==> src/rtl/mem_port_arbiter.sv <==
// mem_port_arbiter
//   Round-robin arbiter giving two requesters (0 = Icache, 1 = Dcache)
//   shared access to a single memory-controller command port. One
//   transaction is in flight at a time: grant, issue, wait for memory,
//   then a one-cycle turnaround before the next grant. All outputs are
//   registered.
//
// Ports
//   clk, rst                  clock, asynchronous active-high reset
//   req_valid0/1              command valid from requester 0 / 1
//   req_rw0/1                 1 = write, 0 = read
//   req_addr0/1               command address
//   req_wdata0/1              write data
//   req_ready0/1              one-cycle completion pulse per requester
//   req_rdata                 shared read data, valid while a req_ready is high
//   mem_valid_data            command valid to memory
//   mem_rw_data               command direction to memory
//   mem_data_addr             address to memory
//   mem_data_wr               write data to memory
//   mem_data_rd               read data from memory
//   mem_ready_data            one-cycle completion pulse from memory
//   last_grant                ID of the most recently granted requester
//   error                     sticky wait-timeout flag
module mem_port_arbiter #(
    parameter int DATA_W  = 256,
    parameter int ADDR_W  = 28,
    parameter int TIMEOUT = 255
) (
    input  logic              clk,
    input  logic              rst,
    input  logic              req_valid0,
    input  logic              req_valid1,
    input  logic              req_rw0,
    input  logic              req_rw1,
    input  logic [ADDR_W-1:0] req_addr0,
    input  logic [ADDR_W-1:0] req_addr1,
    input  logic [DATA_W-1:0] req_wdata0,
    input  logic [DATA_W-1:0] req_wdata1,
    output logic              req_ready0,
    output logic              req_ready1,
    output logic [DATA_W-1:0] req_rdata,
    output logic              mem_valid_data,
    output logic              mem_rw_data,
    output logic [ADDR_W-1:0] mem_data_addr,
    output logic [DATA_W-1:0] mem_data_wr,
    input  logic [DATA_W-1:0] mem_data_rd,
    input  logic              mem_ready_data,
    output logic              last_grant,
    output logic              error
);

    typedef enum logic [1:0] {IDLE, ISSUE, WAIT, DONE} state_t;

    localparam logic [7:0] TIMEOUT_CNT = 8'(TIMEOUT);

    state_t              state, state_nx;
    logic [7:0]          cnt, cnt_nx;
    logic                ready0_nx, ready1_nx;
    logic [DATA_W-1:0]   rdata_nx;
    logic                valid_nx;
    logic                rw_nx;
    logic [ADDR_W-1:0]   addr_nx;
    logic [DATA_W-1:0]   wr_nx;
    logic                last_nx;
    logic                err_nx;
    logic                grant;

    always_ff @(posedge clk or posedge rst) begin
        if (rst) begin
            state          <= IDLE;
            cnt            <= '0;
            req_ready0     <= 1'b0;
            req_ready1     <= 1'b0;
            req_rdata      <= '0;
            mem_valid_data <= 1'b0;
            mem_rw_data    <= 1'b0;
            mem_data_addr  <= '0;
            mem_data_wr    <= '0;
            last_grant     <= 1'b1;
            error          <= 1'b0;
        end else begin
            state          <= state_nx;
            cnt            <= cnt_nx;
            req_ready0     <= ready0_nx;
            req_ready1     <= ready1_nx;
            req_rdata      <= rdata_nx;
            mem_valid_data <= valid_nx;
            mem_rw_data    <= rw_nx;
            mem_data_addr  <= addr_nx;
            mem_data_wr    <= wr_nx;
            last_grant     <= last_nx;
            error          <= err_nx;
        end
    end

    always_comb begin
        state_nx  = state;
        cnt_nx    = cnt;
        ready0_nx = 1'b0;
        ready1_nx = 1'b0;
        rdata_nx  = req_rdata;
        valid_nx  = mem_valid_data;
        rw_nx     = mem_rw_data;
        addr_nx   = mem_data_addr;
        wr_nx     = mem_data_wr;
        last_nx   = last_grant;
        err_nx    = error;
        grant     = 1'b0;

        case (state)
            IDLE: begin
                if (req_valid0 || req_valid1) begin
                    // On a tie the requester that did not win last time goes first.
                    grant    = (req_valid0 && req_valid1) ? ~last_grant : req_valid1;
                    state_nx = ISSUE;
                    valid_nx = 1'b1;
                    last_nx  = grant;
                    rw_nx    = grant ? req_rw1    : req_rw0;
                    addr_nx  = grant ? req_addr1  : req_addr0;
                    wr_nx    = grant ? req_wdata1 : req_wdata0;
                end
            end
            ISSUE: begin
                state_nx = WAIT;
                cnt_nx   = '0;
            end
            WAIT: begin
                if (mem_ready_data) begin
                    valid_nx = 1'b0;
                    if (!mem_rw_data) rdata_nx = mem_data_rd;
                    // last_grant still identifies the owner of the transaction.
                    if (last_grant) ready1_nx = 1'b1;
                    else            ready0_nx = 1'b1;
                    state_nx = DONE;
                end else begin
                    if (cnt != 8'hFF) cnt_nx = cnt + 8'd1;
                    if (cnt_nx >= TIMEOUT_CNT) err_nx = 1'b1;
                end
            end
            DONE: begin
                state_nx = IDLE;
            end
            default: begin
                state_nx = IDLE;
            end
        endcase
    end

endmodule

==> config.mk <==
export PLATFORM = asap7
export DESIGN_NAME = mem_port_arbiter
export DESIGN_NICKNAME = d
export VERILOG_FILES = /design/src/rtl/mem_port_arbiter.sv
export SDC_FILE = /design/constraint.sdc
export NUM_CORES = 1
export LEC_CHECK = 0
export BUFFER_PORTS_ARGS = -buffer_cell BUFx2_ASAP7_75t_R
export CAP_MARGIN = 20
export CELL_PAD_IN_SITES_DETAIL_PLACEMENT = 0
export CELL_PAD_IN_SITES_GLOBAL_PLACEMENT = 1
export CORE_AREA = 0.5 0.5 46.4 46.6
export CORNER = BC
export DETAILED_ROUTE_END_ITERATION = 8
export DIE_AREA = 0 0 46.9 47.1
export PLACE_DENSITY = 0.61
export SLEW_MARGIN = 5
export SYNTH_ARGS = -nofsm -noshare
export SYNTH_HDL_FRONTEND = slang
export SYNTH_SLANG_ARGS = --single-unit
==> constraint.sdc <==
# times in ps, capacitances in fF
create_clock -name clk -period 3320 [get_ports clk]
set_input_delay 498 -clock clk [delete_from_list [all_inputs] [get_ports clk]]
set_output_delay 498 -clock clk [all_outputs]
set_load 3 [all_outputs]
==> asap7_excerpts/config.mk <==
# Some lines of asap7/config.mk
# A value set with ?= is a default, which the design's own settings replace.
export DONT_USE_CELLS          = *x1p*_ASAP7* *xp*_ASAP7*
export DONT_USE_CELLS          += SDF* ICG*
export PLACE_DENSITY ?= 0.60
export MIN_ROUTING_LAYER       ?= M2
export MIN_CLK_ROUTING_LAYER   ?= M4
export MAX_ROUTING_LAYER       ?= M7
==> asap7_excerpts/tech.lef <==
# Some lines of asap7/lef/asap7_tech_1x_201209.lef
LAYER M2
  TYPE ROUTING ;
  DIRECTION HORIZONTAL ;
  WIDTH 0.018 ;
  PITCH 0.045 0.036 ;
END M2
LAYER M3
  TYPE ROUTING ;
  DIRECTION VERTICAL ;
  PITCH 0.036 ;
  WIDTH 0.018 ;
END M3
LAYER M4
  TYPE ROUTING ;
  DIRECTION HORIZONTAL ;
  PITCH 0.048 ;
  WIDTH 0.024 ;
END M4
LAYER M5
  TYPE ROUTING ;
  DIRECTION VERTICAL ;
  PITCH 0.048 ;
  WIDTH 0.024 ;
END M5
LAYER M6
  TYPE ROUTING ;
  DIRECTION HORIZONTAL ;
  PITCH 0.064 ;
  WIDTH 0.032 ;
END M6
LAYER M7
  TYPE ROUTING ;
  DIRECTION VERTICAL ;
  PITCH 0.064 ;
  WIDTH 0.032 ;
  TYPE ROUTING ;
  DIRECTION VERTICAL ;
END M7
# Some lines of asap7/lef/asap7sc7p5t_28_R_1x_220121a.lef
SITE asap7sc7p5t
  CLASS CORE ;
  SIZE 0.054 BY 0.270 ;
END asap7sc7p5t
==> asap7_excerpts/setRC.tcl <==
# Some lines of asap7/setRC.tcl
# Resistance in kohm and capacitance in fF, per um of wire. Final timing uses extracted values instead.
set_layer_rc -layer M2 -resistance 4.62311E-02 -capacitance 1.84542E-01
set_layer_rc -layer M3 -resistance 3.63251E-02 -capacitance 1.53955E-01
set_layer_rc -layer M4 -resistance 2.03083E-02 -capacitance 1.89434E-01
set_layer_rc -layer M5 -resistance 1.93005E-02 -capacitance 1.71593E-01
set_layer_rc -layer M6 -resistance 1.18619E-02 -capacitance 1.76146E-01
set_layer_rc -layer M7 -resistance 1.25311E-02 -capacitance 1.47030E-01
set_wire_rc -signal -resistance 3.23151E-02 -capacitance 1.73323E-01
set_wire_rc -clock -resistance 5.13971E-02 -capacitance 1.44549E-01
==> asap7_excerpts/cells.lib <==
/* Parts of the Liberty data used for synthesis and timing (excerpt, values as in the source). It
   holds, for a selection of cell families, the type with the most instances after synthesis of run
   1. It also covers part of the worst setup path after synthesis of run 1. Some of that path's arcs
   have their delay table, in full. All files have the units and conditions of the first. Other
   cells, attributes and tables are omitted. */
/* asap7/lib/NLDM/asap7sc7p5t_INVBUF_RVT_FF_nldm_220122.lib.gz */
library (asap7sc7p5t_INVBUF_RVT_FF_nldm_211120) {
  delay_model : table_lookup;
  capacitive_load_unit (1,ff);
  leakage_power_unit : "1pW";
  time_unit : "1ps";
  voltage_unit : "1V";
  input_threshold_pct_fall : 50;
  input_threshold_pct_rise : 50;
  nom_temperature : 0;
  nom_voltage : 0.77;
  output_threshold_pct_fall : 50;
  output_threshold_pct_rise : 50;
  slew_lower_threshold_pct_fall : 10;
  slew_lower_threshold_pct_rise : 10;
  slew_upper_threshold_pct_fall : 90;
  slew_upper_threshold_pct_rise : 90;
  operating_conditions (PVT_0P77V_0C) {
    process : 1;
    temperature : 0;
    voltage : 0.77;
  }
  lu_table_template (delay_template_7x7_x1) {
    variable_1 : input_net_transition;
    variable_2 : total_output_net_capacitance;
  }
  cell (INVx1_ASAP7_75t_R) {
    area : 0.04374;
    leakage_power () {
      value : 32.6162;
    }
    pin (Y) {
      direction : output;
      function : "!A";
      max_capacitance : 46.08;
      timing () {
        related_pin : "A";
        timing_sense : negative_unate;
        timing_type : combinational;
        cell_fall (delay_template_7x7_x1) {
          index_1 ("5, 10, 20, 40, 80, 160, 320");
          index_2 ("0.72, 1.44, 2.88, 5.76, 11.52, 23.04, 46.08");
          values ( \
            "4.69356, 6.37879, 9.72935, 16.3992, 29.7051, 56.2699, 109.458", \
            "5.91043, 7.93671, 11.3697, 17.9746, 31.2557, 57.8164, 110.967", \
            "7.4414, 10.1602, 14.3589, 21.2492, 34.4354, 61.0358, 114.182", \
            "9.35102, 13.0167, 18.6943, 27.2499, 40.9069, 67.4718, 120.526", \
            "11.6061, 16.525, 24.021, 35.6269, 53.035, 80.1167, 133.667", \
            "14.0438, 20.6049, 30.6629, 45.8437, 69.4384, 104.651, 159.314", \
            "15.9662, 24.7547, 38.2493, 58.9832, 90.5531, 137.12, 207.424" \
          );
        }
      }
    }
    pin (A) {
      direction : input;
      capacitance : 0.683716;
    }
  }
}
/* asap7/lib/NLDM/asap7sc7p5t_OA_RVT_FF_nldm_211120.lib.gz */
library (asap7sc7p5t_OA_RVT_FF_nldm_211120) {
  lu_table_template (delay_template_7x7_x1) {
    variable_1 : input_net_transition;
    variable_2 : total_output_net_capacitance;
  }
  cell (OA21x2_ASAP7_75t_R) {
    area : 0.10206;
    leakage_power () {
      value : 118.393;
    }
    pin (Y) {
      direction : output;
      function : "(A1 * B) + (A2 * B)";
      max_capacitance : 92.16;
    }
    pin (A1) {
      direction : input;
      capacitance : 0.618357;
    }
    pin (A2) {
      direction : input;
      capacitance : 0.64849;
    }
    pin (B) {
      direction : input;
      capacitance : 0.636321;
    }
  }
  cell (OAI21x1_ASAP7_75t_R) {
    area : 0.11664;
    pin (Y) {
      direction : output;
      function : "(!A1 * !A2) + (!B)";
      max_capacitance : 46.08;
      timing () {
        related_pin : "A2";
        timing_sense : negative_unate;
        timing_type : combinational;
        cell_rise (delay_template_7x7_x1) {
          index_1 ("5, 10, 20, 40, 80, 160, 320");
          index_2 ("0.72, 1.44, 2.88, 5.76, 11.52, 23.04, 46.08");
          values ( \
            "7.62249, 9.5004, 13.1941, 20.5259, 35.1274, 64.3086, 122.646", \
            "8.79694, 10.7015, 14.4116, 21.754, 36.3768, 65.5727, 123.861", \
            "10.6223, 12.7978, 16.8088, 24.1873, 38.8103, 68.0325, 126.366", \
            "13.2696, 15.9262, 20.5735, 28.794, 43.4584, 72.717, 131.206", \
            "17.2274, 20.5181, 26.2519, 36.0986, 52.9224, 82.4706, 140.835", \
            "23.354, 27.4966, 34.5892, 46.7621, 66.4664, 100.974, 160.968", \
            "32.9131, 38.2257, 47.4283, 62.7154, 87.3468, 128.026, 197.173" \
          );
        }
      }
    }
    pin (A1) {
      direction : input;
      capacitance : 1.23921;
    }
    pin (A2) {
      direction : input;
      capacitance : 1.07892;
    }
    pin (B) {
      direction : input;
      capacitance : 1.37889;
    }
  }
}
/* asap7/lib/NLDM/asap7sc7p5t_SIMPLE_RVT_FF_nldm_211120.lib.gz */
library (asap7sc7p5t_SIMPLE_RVT_FF_nldm_250407) {
  cell (NAND2x1_ASAP7_75t_R) {
    area : 0.08748;
    cell_leakage_power : 73.0228;
    leakage_power () {
      value : 73.0228;
    }
    pin (Y) {
      direction : output;
      function : "(!A) + (!B)";
      max_capacitance : 46.08;
    }
    pin (A) {
      direction : input;
      capacitance : 1.07898;
    }
    pin (B) {
      direction : input;
      capacitance : 1.08055;
    }
  }
}
/* asap7/lib/NLDM/asap7sc7p5t_SEQ_RVT_FF_nldm_220123.lib */
library (asap7sc7p5t_SEQ_RVT_FF_nldm_220123) {
  cell (DFFASRHQNx1_ASAP7_75t_R) {
    area : 0.37908;
    leakage_power () {
      value : 190.671;
    }
    pin (QN) {
      direction : output;
      function : "IQN";
      max_capacitance : 46.08;
    }
    pin (CLK) {
      direction : input;
      capacitance : 0.503152;
    }
    pin (D) {
      direction : input;
      capacitance : 0.623429;
    }
    pin (RESETN) {
      direction : input;
      capacitance : 0.802909;
    }
    pin (SETN) {
      direction : input;
      capacitance : 1.16446;
    }
    ff (IQN,IQNN) {
      clear : "!SETN";
      clocked_on : "CLK";
      next_state : "!D";
      preset : "!RESETN";
    }
  }
}
Word level (Yosys, flattened, before mapping)
Cells that the tools add are included.
{ "op_classes": {"add_sub_neg": 1, "order_cmp": 1, "eq_ne": 7, "muxes": 21, "n_bitwise": 3, "reduce_logical": 11} }
{ "op_table": {"columns": ["cell", "count"], "rows": [
  ["256-bit 2-to-1 mux", 1],
  ["8-bit 2-to-1 mux", 4],
  ["28-bit 2-to-1 mux", 1],
  ["8-bit one-hot mux with 2 select lines", 1],
  ["1-bit 2-to-1 mux", 10],
  ["3-bit AND reduction", 3],
  ["8-bit by 1-bit adder with 8-bit output, second input constant", 1],
  ["8-bit >= comparator, second input constant", 1],
  ["8-bit inequality test, second input constant", 1],
  ["2-bit one-hot mux with 4 select lines", 1],
  ["2-bit inequality test, second input constant", 3],
  ["2-bit AND reduction", 3],
  ["2-bit equality test, second input constant", 2],
  ["2-bit 2-to-1 mux", 2],
  ["2-bit nonzero test", 2],
  ["1-bit NOT", 3],
  ["2-bit by 1-bit equality test with 1-bit output, second input constant", 1],
  ["2-bit logical NOT", 1],
  ["1-bit one-hot mux with 2 select lines", 1],
  ["1-bit logical AND", 1],
  ["1-bit logical OR", 1]
]} }
{ "word_totals": {"reg_bits": 556, "inputBits": 831, "output_inout_bits": 546, "elab_cells": 55} }

Longest topological paths before layout
Gate-level depths: netlist of run 1.
{ "logic_depth": {"ltp_word": 6, "depth_mapped": 7, "depth_no_buf": 4} }

Worst setup path before layout of run 1
Ideal clock, no wire load.
{ "synth_timing": {"path_type": "in2reg", "from": "input req_valid0", "to": "register mem_data_addr[27]", "setup_time_ps": 14.7, "arrival_ps": 610.4, "required_time_ps": 3305.3, "path_slack_ps": 2694.9, "path_stages": 6, "path_buffers": 2, "cell_sequence": "INVx1 > OAI21x1 > BUFx2 > BUFx2 > AO21x1 > OA21x2"} }
{ "synth_between": {"elab_chain_cells": 3, "word_cells_on_any_way": 5, "cone_classes": "mux (2); reduce/logical (3)"} }
{ "synth_lines": {"columns": ["element", "line_no", "text"], "rows": [
  ["start: declaration", "31", "input logic req_valid0,"],
  ["1-bit logical AND", "114", "grant = (req_valid0 && req_valid1) ? ~last_grant : req_valid1;"],
  ["1-bit 2-to-1 mux", "114", null],
  ["28-bit 2-to-1 mux", "119", "addr_nx = grant ? req_addr1 : req_addr0;"],
  ["end signal: assignment", "89", "mem_data_addr <= addr_nx;"],
  ["end: declaration", "44", "output logic [ADDR_W-1:0] mem_data_addr,"]
]} }
Parallel ways exist; a longest one is shown, timed or not.
A chain may end at the register's enable or synchronous reset.

Worst setup path after layout of run 1
{ "layout_timing": {"from": "input req_valid1", "to": "register mem_data_wr[128]"} }
{ "layout_between": {"elab_chain_cells": 3, "word_cells_on_any_way": 5, "cone_classes": "mux (2); reduce/logical (3)"} }
{ "layout_lines": {"columns": ["element", "line_no", "text"], "rows": [
  ["start: declaration", "32", "input logic req_valid1,"],
  ["1-bit logical AND", "114", null],
  ["1-bit 2-to-1 mux", "114", null],
  ["256-bit 2-to-1 mux", "120", "wr_nx = grant ? req_wdata1 : req_wdata0;"],
  ["end signal: assignment", "90", "mem_data_wr <= wr_nx;"],
  ["end: declaration", "45", "output logic [DATA_W-1:0] mem_data_wr,"]
]} }
Parallel ways exist; a longest one is shown, timed or not.

Use of the excerpt's cells after synthesis of run 1
{ "synth_cell_usage": {"columns": ["cell_type", "count", "area_um2"], "rows": [
  ["DFFASRHQNx1", 556, 210.768],
  ["INVx1", 553, 24.188],
  ["NAND2x1", 544, 47.589],
  ["OA21x2", 543, 55.419],
  ["OAI21x1", 7, 0.816],
  ["other types (24)", 869, 84.214],
  ["all cells", 3072, 422.995]
]} }

Worst setup path after synthesis of run 1, arc by arc
Ideal clock, no wire load.
{ "synth_path_start": {"path_type": "in2reg", "port_arrival_ps": 498.0} }
{ "synth_arcs": {"columns": ["cell_type", "arc", "edges", "input_transition_ps", "load_cap_fF", "cell_delay_ps", "out_arrival_ps"], "rows": [
  ["INVx1", "A->Y", "rise->fall", 0.0, 4.89, 12.8, 510.8],
  ["OAI21x1", "A2->Y", "fall->rise", 24.9, 3.46, 19.3, 530.0],
  ["BUFx2", "A->Y", "rise->rise", 27.7, 6.06, 25.4, 555.4],
  ["BUFx2", "A->Y", "rise->rise", 21.2, 6.34, 24.5, 579.9],
  ["AO21x1", "A2->Y", "rise->rise", 21.9, 0.65, 16.0, 595.9],
  ["OA21x2", "A2->Y", "rise->rise", 7.8, 0.62, 14.5, 610.4]
]} }
{ "synth_path_end": {"arrival_ps": 610.4, "required_time_ps": 3305.3, "path_slack_ps": 2694.9} }

==> flow_summary.ini, run 1 <==
[worst_setup_path]
startpoint = req_valid1
setup.worst_path.start_class = primary input
crit_chain = BUFx4, OAI21x1, BUFx12f, BUFx6f, BUFx3, BUFx6f, BUFx6f, NAND2x1, OA21x2
cp.required_ps = 3372
crit_arrival_ps = 1103
cp_slowest_cell = BUFx3
cpMostUsedCell = BUFx6f
crit_type = primary input to flop
critPathMaxFanout = 95
reg2reg_depth = 9
worst-path-buf-inv = 6
reg2reg_from = state[1]
crit_path_end_kind = flop
max_stage_delay_ps = 76
path_delay_family = buffers and inverters
crit_cells = 9

[synthesis]
ys_types = 29
synth_warnings = 1
synth_top_area_share_pct = 49.8
ys_ff_latch = 556
syn_inst = 3072
yosysMostFrequentCell = DFFASRHQNx1
synth_largest_area_cell = DFFASRHQNx1
synth_area_um2 = 423
syn-mean-instance-area_um2 = 0.138
yosys-top-cells-count = DFFASRHQNx1, INVx1, NAND2x1
synthTopCellsByArea = DFFASRHQNx1, OA21x2, NAND2x1
ys.flop_type = DFFASRHQNx1
synthArstFlopShare_pct = 100
yosysSeqAreaShare_pct = 49.8

[floorplan]
core_um2 = 2100
die_h_um = 47.1
io_pins = 1377
rows = 170
initial_core_util_pct = 20.1
die_w_um = 46.9
dieArea_um2 = 2210

[status]
status = finished with violations
failed_checks = max-slew violations

[clocking]
clockBufferDepth = 3
cts_buffers = 35
post_cts.repair.setup_buffers = 0
cts_hold_buf = 0
cts_htree_levels = 2
cts_tree = built
cts-root-buf = BUFx16f
cts_resized = 0
clock_sinks = 556
path_clk_slew_ps = 13
insertion_delay_ps = 72

[route]
drt_first_pass_iters = 5
drc_errors = 0
wl_per_cell_um = 3.35
via_per_inst = 6.93
vias = 36543
antenna_left = 0
first_iter_violations = 1060
drt-total-wl_um = 17700

[timing]
drv_slew = 49
timing_hold_violations_final = 0
finalSetupTns_ps = 0
rsz0062_at_grt = no
relSlewSlack_pct = -11.7
skew_ps = 8.85
worst_slack_ps = 2270
hold_slack_ps = 37.6
tightest_slew_ps = 357
max_freq_ghz = 0.952
fin_crit_sh_pct = 31.6
final.min_clock_period_ps = 1050
setup_violations = 0

[power]
peakVddDrop_mv = 0.637
cellPowerDensity_nw_per_um2 = 2830
power_mw = 1.60
p_leak_nw = 284

[grt]
grt_first_pass_wirelength_um = 23800
grt_usage_pct = 9.21
grt_max_degree = 152
grt_pass1_vias = 32595
gr-total-overflow = 0

[job]
drv_cap = 0

[finish]
nets = 5655
area_delta_synth_final_pct = 33.1
final_cells = 5274
diodes = 0
fillers = 9794
drive_gt1_share_pct = 47.8

[hold_path]
hp-start = error
worstHoldPathCells = 1
worstHoldPathType = flop to flop

[placement]
dpl_worst_slack_ps = 2292
numPortBuffers = 1376
dp.cells = 5207
finalWeightedCongestion = 0.617
hpwl_um = 14100
flip-flops by register name (all words and copies together), names as in the netlist:
signal	cells
cnt	8
error	1
last_grant	1
mem_data_addr	28
mem_data_wr	256
mem_rw_data	1
mem_valid_data	1
req_rdata	256
req_ready0	1
req_ready1	1
state	2
metrics by stage:
step | area (um2) | util [%]
5_1_grt | 563 | 26.8
2_1_floorplan | 447 | -
3_5_place_dp | 543 | 25.8
3_3_place_gp | 543 | 25.8
6_report | 563 | 26.8
4_1_cts | 561 | 26.7
routing by layer:
layer | GRT usage (%) | part of all wire, % | wire [um]
M7 | 0 | 0 | 0
M6 | 0 | 0 | 0
M5 | 3.89 | 7.4 | 1300
M4 | 6.06 | 15 | 2660
M3 | 17.5 | 45 | 7910
M2 | 18.1 | 33 | 5800
worst paths after layout:
check / to / slack, ps
worst max-delay path: mem_data_wr[128] / 2270
worst min-delay path: error / 38
worst max register to register: mem_data_wr[128] / 2680
worst min register to register: error / 38
max in group asynchronous: last_grant / 2600
min in group asynchronous: mem_data_wr[140] / 437
cell type report:
class	instances	area, um2	area share, %
sequential	556	211	37.4
clock inverter	10	1.20	0.212
multi-input combinational	1708	167	29.6
inverter	554	24.3	4.32
tie	556	24.3	4.32
timing repair buffer	1413	106	18.8
clock buffer	51	17.1	3.03
tap	426	12.4	2.21
cell families after synthesis:
| logic type | after synthesis | share of synthesized area (%) |
|---|---|---|
| compound gates | 1133 | 27.5 |
| buf+inv | 807 | 10.7 |
| simple gates | 573 | 11.9 |
| flops | 556 | 49.8 |
| xor+xnor | 2 | 0.0758 |
| other cells | 1 | 0.0103 |
power breakdown:
part / switching (mW) / leakage [nW] / internal [mW]
Combinational: 0.418 / 197 / 0.380
Sequential: 0.0961 / 68.4 / 0.446
Clock: 0.101 / 18.1 / 0.154
placed cells by master, fill, tap and decap left out, drive strengths merged:
cell type / count
AND2: 5
AND3: 3
AO21: 290
AO211: 1
AO31: 1
AOI22: 3
BUF: 1464
CKINVDC: 1
DFFASRHQN: 556
INV: 563
NAND2: 544
NOR2: 5
OA21: 543
OA211: 285
OA31: 1
OAI21: 7
OAI22: 2
OR2: 2
OR3: 6
OR4: 7
OR5: 1
TIEHI: 556
XNOR2: 1
XOR2: 1
(Power assumes the default switching activity.)
==> run 2: changes to the inputs <==
--- a/config.mk
+++ b/config.mk
@@ -9,10 +9,10 @@
 export CAP_MARGIN = 20
 export CELL_PAD_IN_SITES_DETAIL_PLACEMENT = 0
 export CELL_PAD_IN_SITES_GLOBAL_PLACEMENT = 1
-export CORE_AREA = 0.5 0.5 46.4 46.6
+export CORE_AREA = 0.5 0.5 46.8 47
 export CORNER = BC
 export DETAILED_ROUTE_END_ITERATION = 8
-export DIE_AREA = 0 0 46.9 47.1
+export DIE_AREA = 0 0 47.3 47.5
 export PLACE_DENSITY = 0.61
 export SLEW_MARGIN = 5
 export SYNTH_ARGS = -nofsm -noshare
==> constraint.sdc (replaced) <==
# times in ps, capacitances in fF
create_clock -name clk -period 1070 [get_ports clk]
set_input_delay 160.5 -clock clk [delete_from_list [all_inputs] [get_ports clk]]
set_output_delay 160.5 -clock clk [all_outputs]
set_load 3 [all_outputs]
==> run 2 against run 1 <==
The run now ends clean; final area grew 0.11%; sequential cell count is the same; largest cell class unchanged; via count grew 0.68%; combinational power grew to 3.1 times the previous value; critical path depth shrank 1.
==> flow_summary.ini, run 2 (synthesis results as in run 1) <==
[worst_setup_path]
crit_arrival_ps = 565
cp.required_ps = 1128
setup.worst_path.start_class = primary input
crit_type = primary input to flop
cp_slowest_cell = OAI21x1
path_delay_family = buffers and inverters
critPathMaxFanout = 94
crit_chain = BUFx2, INVx3, BUFx16f, OAI21x1, BUFx3, BUFx6f, AO21x1, OA21x2
reg2reg_from = state[1]
crit_path_end_kind = flop
worst-path-buf-inv = 5
startpoint = req_valid0
max_stage_delay_ps = 80

[timing]
drv_slew = 0
final.min_clock_period_ps = 507
tightest_slew_ps = 294
max_freq_ghz = 1.97
skew_ps = 8.18
fin_crit_sh_pct = 47.4
rsz0062_at_grt = no
setup_violations = 0
relSlewSlack_pct = 8.18
finalSetupTns_ps = 0
timing_hold_violations_final = 0

[power]
switching_share_pct = 38.8
seq_power_share_pct = 34.1
cellPowerDensity_nw_per_um2 = 8800
intPower_mw = 3.03
p_sw_mw = 1.93
p_leak_nw = 284
peakVddDrop_mv = 2.34
comb_power_share_pct = 50.0
p_clk_share_pct = 15.9

[floorplan]
io_pins = 1377
dieArea_um2 = 2250
initial_core_util_pct = 19.7
die_h_um = 47.5
die_w_um = 47.3
rows = 172
core_um2 = 2150

[placement]
dpl_cell_area_um2 = 543
hpwl_um = 14500
numPortBuffers = 1376
finalWeightedCongestion = 0.633

[finish]
diodes = 0
area_delta_synth_final_pct = 33.3
final_common_cell = BUFx2
layout_common_cells = BUFx2, DFFASRHQNx1, TIEHIx1
nets = 5659
reg.largest.list = mem_data_wr (256), req_rdata (256), mem_data_addr (28)
drive_gt1_share_pct = 47.9
final_area_um2 = 564

[grt]
grt_pass1_vias = 32765
gr-total-overflow = 0
grt_usage_pct = 9.28
grt_max_degree = 149
grt_first_pass_wirelength_um = 24200

[status]
status = complete, no violations

[job]
drv_cap = 0

[clocking]
cts_buffers = 34
cts_tree = built
cts_htree_levels = 2
cts-root-buf = BUFx16f
clock_sinks = 556
clockBufferDepth = 3
path_clk_slew_ps = 15
cts_hold_buf = 0
post_cts.repair.setup_buffers = 0
cts_resized = 0
insertion_delay_ps = 70

[route]
drc_errors = 0
wl_per_cell_um = 3.45
via_per_inst = 6.96
first_iter_violations = 825
drt-total-wl_um = 18200
vias = 36791
m2Wirelength_um = 5930
antenna_left = 0
route.m4.wl_um = 2750
drt_first_pass_iters = 7
dr_wl_m3_um = 8020

[hold_path]
hp-start = mem_valid_data
worstHoldPathType = flop to flop
-- run 2: cell types whose count changed in the layout (fill, tap and decap cells not counted), moves of 2 or more --
cell,before,now
BUFx12,3,5
BUFx2,1381,1379
BUFx3,15,20
BUFx8,7,2
INVx4,0,3
-- run 2: layout make-up --
type	instances	area (um2)
fillers	10097	1580
flip-flops and latches	556	211
multi-input cells	1708	167
repair buffers	1418	106
inverters	554	24.3
tie cells	556	24.3
clock buffers	46	16.5
well taps	431	12.6
clock inverters	15	1.85
-- run 2: path summary, 6_finish.rpt --
check | cells past startpoint | slack (ps) | endpoint
setup / recovery | 8 | 563 | mem_data_wr[117]
hold / removal | 1 | 39 | mem_valid_data
setup reg to reg | 6 | 654 | mem_data_wr[207]
hold reg to reg | 1 | 39 | mem_valid_data
max in group asynchronous | 4 | 748 | last_grant
min in group asynchronous | 2 | 93 | mem_data_wr[166]
-- run 2: through the flow --
step / cells / setup slack, ps / total power [mW] / hold WS [ps] / util [%]
floorplan: 3627 / 187 / 3.47 / 35.8 / -
global placement: 5217 / 528 / 4.18 / 38.3 / 25.3
detailed placement: 5217 / 523 / 4.18 / 38.6 / 25.3
CTS: 5278 / 614 / 4.98 / 38.9 / 26.2
global route: 5284 / 576 / 5.13 / 40.5 / 26.3
finish: 5284 / 563 / 4.96 / 39.2 / 26.3
-- run 2: per-layer routing --
layer  share of wire [%]  up-vias  GRT usage (%)
M1                     -    12839              -
M2                    33    20378           18.1
M3                    44     2772           17.5
M4                    15      798           5.96
M5                   8.2        4           4.50
M6                     0        0              0
M7                     0        -              0
-- run 2: power by group through the flow --
stage / sequential (mW) / combinational [mW] / clock, mW
2_1_floorplan: 1.67 / 1.80 / 0
3_3_place_gp: 1.71 / 2.47 / 0
3_5_place_dp: 1.71 / 2.48 / 0
4_1_cts: 1.69 / 2.48 / 0.802
5_1_grt: 1.71 / 2.59 / 0.822
6_report: 1.69 / 2.48 / 0.788
-- run 2: worst register-to-register path: cells and delay by family, from the launching register on --
family | cells | stage delay, ps
buffers and inverters | 2 | 150
DFF | 1 | 62
AOI/OAI and AO/OA | 2 | 94
and+or+nand+nor | 2 | 93
==> run 3: changes to the inputs <==
--- a/config.mk
+++ b/config.mk
@@ -5,15 +5,16 @@
 export SDC_FILE = /design/constraint.sdc
 export NUM_CORES = 1
 export LEC_CHECK = 0
+export ABC_AREA = 1
 export BUFFER_PORTS_ARGS = -buffer_cell BUFx2_ASAP7_75t_R
 export CAP_MARGIN = 20
 export CELL_PAD_IN_SITES_DETAIL_PLACEMENT = 0
 export CELL_PAD_IN_SITES_GLOBAL_PLACEMENT = 1
-export CORE_AREA = 0.5 0.5 46.8 47
+export CORE_AREA = 0.5 0.5 46.4 46.6
 export CORNER = BC
 export DETAILED_ROUTE_END_ITERATION = 8
-export DIE_AREA = 0 0 47.3 47.5
-export PLACE_DENSITY = 0.61
+export DIE_AREA = 0 0 46.9 47.1
+export PLACE_DENSITY = 0.6
 export SLEW_MARGIN = 5
 export SYNTH_ARGS = -nofsm -noshare
 export SYNTH_HDL_FRONTEND = slang
==> constraint.sdc (replaced) <==
# times in ps, capacitances in fF
create_clock -name clk -period 425 [get_ports clk]
set_input_delay 63.75 -clock clk [delete_from_list [all_inputs] [get_ports clk]]
set_output_delay 63.75 -clock clk [all_outputs]
set_load 3 [all_outputs]
==> run 3 against run 2 <==
Clock power rose to 2.5 times the previous value; synthesized cell count is 11% lower; clock-buffer cell count rose by 5; via count down 2.5%; synthesized area is 9.4% lower; sequential power is 140% higher; combinational power rose to 2.6 times the previous value; critical path depth is the same; critical endpoint is now req_rdata[41]; largest cell class unchanged.
==> flow_summary.ini, run 3 <==
[status]
status = complete, no violations

[finish]
area_delta_synth_final_pct = 48.3
drive_gt1_share_pct = 45.6
final_area_um2 = 568
final_cells = 5570
nets = 5949
reg.largest.list = mem_data_wr (256), req_rdata (256), mem_data_addr (28)
diodes = 0
final_common_cell = BUFx2
utilization_pct = 27.0
layout_common_cells = BUFx2, AO21x1, INVx1

[power]
power_mw = 12.5
p_sw_mw = 4.77
p_clk_share_pct = 16.0
seq_power_share_pct = 32.3
comb_power_share_pct = 51.8
peakVddDrop_mv = 5.11
p_leak_nw = 264
intPower_mw = 7.73
switching_share_pct = 38.2
cellPowerDensity_nw_per_um2 = 22000

[timing]
final.min_clock_period_ps = 338
timing_hold_violations_final = 0
max_freq_ghz = 2.96
relSlewSlack_pct = 13.8
setup_violations = 0
worst_slack_ps = 87.3
finalSetupTns_ps = 0
hold_slack_ps = 12.1
rsz0062_at_grt = no
tightest_slew_ps = 276
skew_ps = 12.2
fin_crit_sh_pct = 79.5
drv_slew = 0

[worst_setup_path]
cp.required_ps = 477
crit_arrival_ps = 390
reg2reg_depth = 8
reg2reg_from = state[0]
worstReg2RegEnd = req_rdata[41]
startpoint = state[0]
r2r_slack_ps = 87
crit_path_end_kind = flop
critPathMaxFanout = 80
setup.worst_path.start_class = flop
cp-endpoint = req_rdata[41]
crit_type = flop to flop

[route]
drt_first_pass_iters = 4
m2Wirelength_um = 5880
via_per_inst = 6.44
vias = 35873
wl_per_cell_um = 3.21
route.m4.wl_um = 2780
dr_wl_m3_um = 7820
drc_errors = 0
antenna_left = 0
first_iter_violations = 621
drt-total-wl_um = 17900

[placement]
numPortBuffers = 1376
dpl_cell_area_um2 = 510
hpwl_um = 14800
dp.cells = 4971
finalWeightedCongestion = 0.603
dpl_worst_slack_ps = 131

[floorplan]
initial_core_util_pct = 18.2
io_pins = 1377
core_um2 = 2100
die_h_um = 47.1
die_w_um = 46.9
dieArea_um2 = 2210
rows = 170

[synthesis]
syn-mean-instance-area_um2 = 0.140
synth_top_area_share_pct = 55.0
yosysSeqAreaShare_pct = 55.0
synth_largest_area_cell = DFFASRHQNx1
ys.flop_type = DFFASRHQNx1
ys_ff_latch = 556
syn_inst = 2729
yosys-top-cells-count = AO21x1, INVx1, DFFASRHQNx1
yosysMostFrequentCell = AO21x1
synth_area_um2 = 383
synth_warnings = 1
synthTopCellsByArea = DFFASRHQNx1, AO21x1, OA21x2
synthArstFlopShare_pct = 100
ys_types = 22

[clocking]
cts_htree_levels = 2
cts_resized = 0
cts-root-buf = BUFx16f
insertion_delay_ps = 77
cts_buffers = 34
clock_sinks = 556
path_clk_slew_ps = 17
clockBufferDepth = 3
cts_tree = built

[job]
drv_cap = 0

[grt]
gr-total-overflow = 0
grt_first_pass_wirelength_um = 23900
grt_usage_pct = 9.35
grt_max_degree = 113
grt_pass1_vias = 32875

[hold_path]
worstHoldPathType = primary input to flop
[run 3: changes by cell type after synthesis, moves of 5 or more]
cell / before / now
INVx1: 553 / 562
OR3x1: 6 / 0
OR4x1: 7 / 0
OA21x2: 543 / 287
NOR2x1: 5 / 266
BUFx4f: 2 / 47
BUFx3: 34 / 39
NAND2x1: 544 / 10
BUFx2: 191 / 73
AO21x1: 290 / 834
OA211x2: 285 / 0
[run 3: worst min path at each step]
| stage | endpoint | cells past startpoint | from | slack, ps |
|---|---|---|---|---|
| final | mem_data_wr[51] | 3 | req_wdata1[51] | 12 |
| after CTS | req_rdata[164] | 3 | mem_data_rd[164] | 0.02 |
| after global placement | error | 1 | error | 38 |
| after global routing | mem_data_wr[131] | 3 | req_wdata1[131] | 7 |
| after detailed placement | error | 1 | error | 38 |
| after floorplan | error | 1 | error | 36 |
[run 3: power by group through the flow]
stage | Clock (mW) | Sequential, mW | Combinational, mW
after floorplan | 0 | 4.03 | 4.48
after CTS | 2.03 | 4.04 | 6.54
final | 2.00 | 4.04 | 6.47
after global placement | 0 | 4.08 | 6.38
after detailed placement | 0 | 4.08 | 6.39
after global routing | 2.08 | 4.08 | 6.78
[run 3: repair_timing]
action,4_1_cts,5_1_grt
setup buffers,0,0
endpoints found under the hold margin,422,0
hold buffers,536,0
[run 3: layer usage]
layer | up-vias | global-route usage [%] | part of all wire, %
M5 | 8 | 4.04 | 7.6
M7 | - | 0.0250 | 0.028
M1 | 12827 | - | -
M6 | 2 | 0.0900 | 0.10
M4 | 822 | 6.61 | 16
M3 | 2798 | 17.6 | 44
M2 | 19416 | 18.0 | 33
[run 3: layout make-up]
type	count	area, um2
Fill cell	9952	1540
Multi-Input combinational cell	1423	130
Tie cell	556	24.3
Inverter	566	25.1
Tap cell	426	12.4
Timing Repair Buffer	1981	147
Clock buffer	51	17.1
Clock inverter	11	1.65
Sequential cell	556	211
[run 3: logic make-up (layout without fill, tap and decap cells)]
group | after synthesis | after routing | share of synthesized area [%]
XOR/XNOR | 1 | 1 | 0.0419
AO/OA/AOI/OAI | 1137 | 1137 | 27.2
AND/OR/NAND/NOR | 285 | 285 | 6.63
other | 1 | 556 | 0.0114
buffers and inverters | 749 | 2609 | 11.1
flip-flops | 556 | 556 | 55.0
[run 3: worst max-delay path, stage by stage, from the launching register on]
cell and delay (ps):
DFFASRHQNx1 52, INVx2 14, NOR2x2 13, NAND2x2 20
NOR2x2 19, BUFx6f 30, BUFx6f 50, NOR2x1 12
AO21x1 14
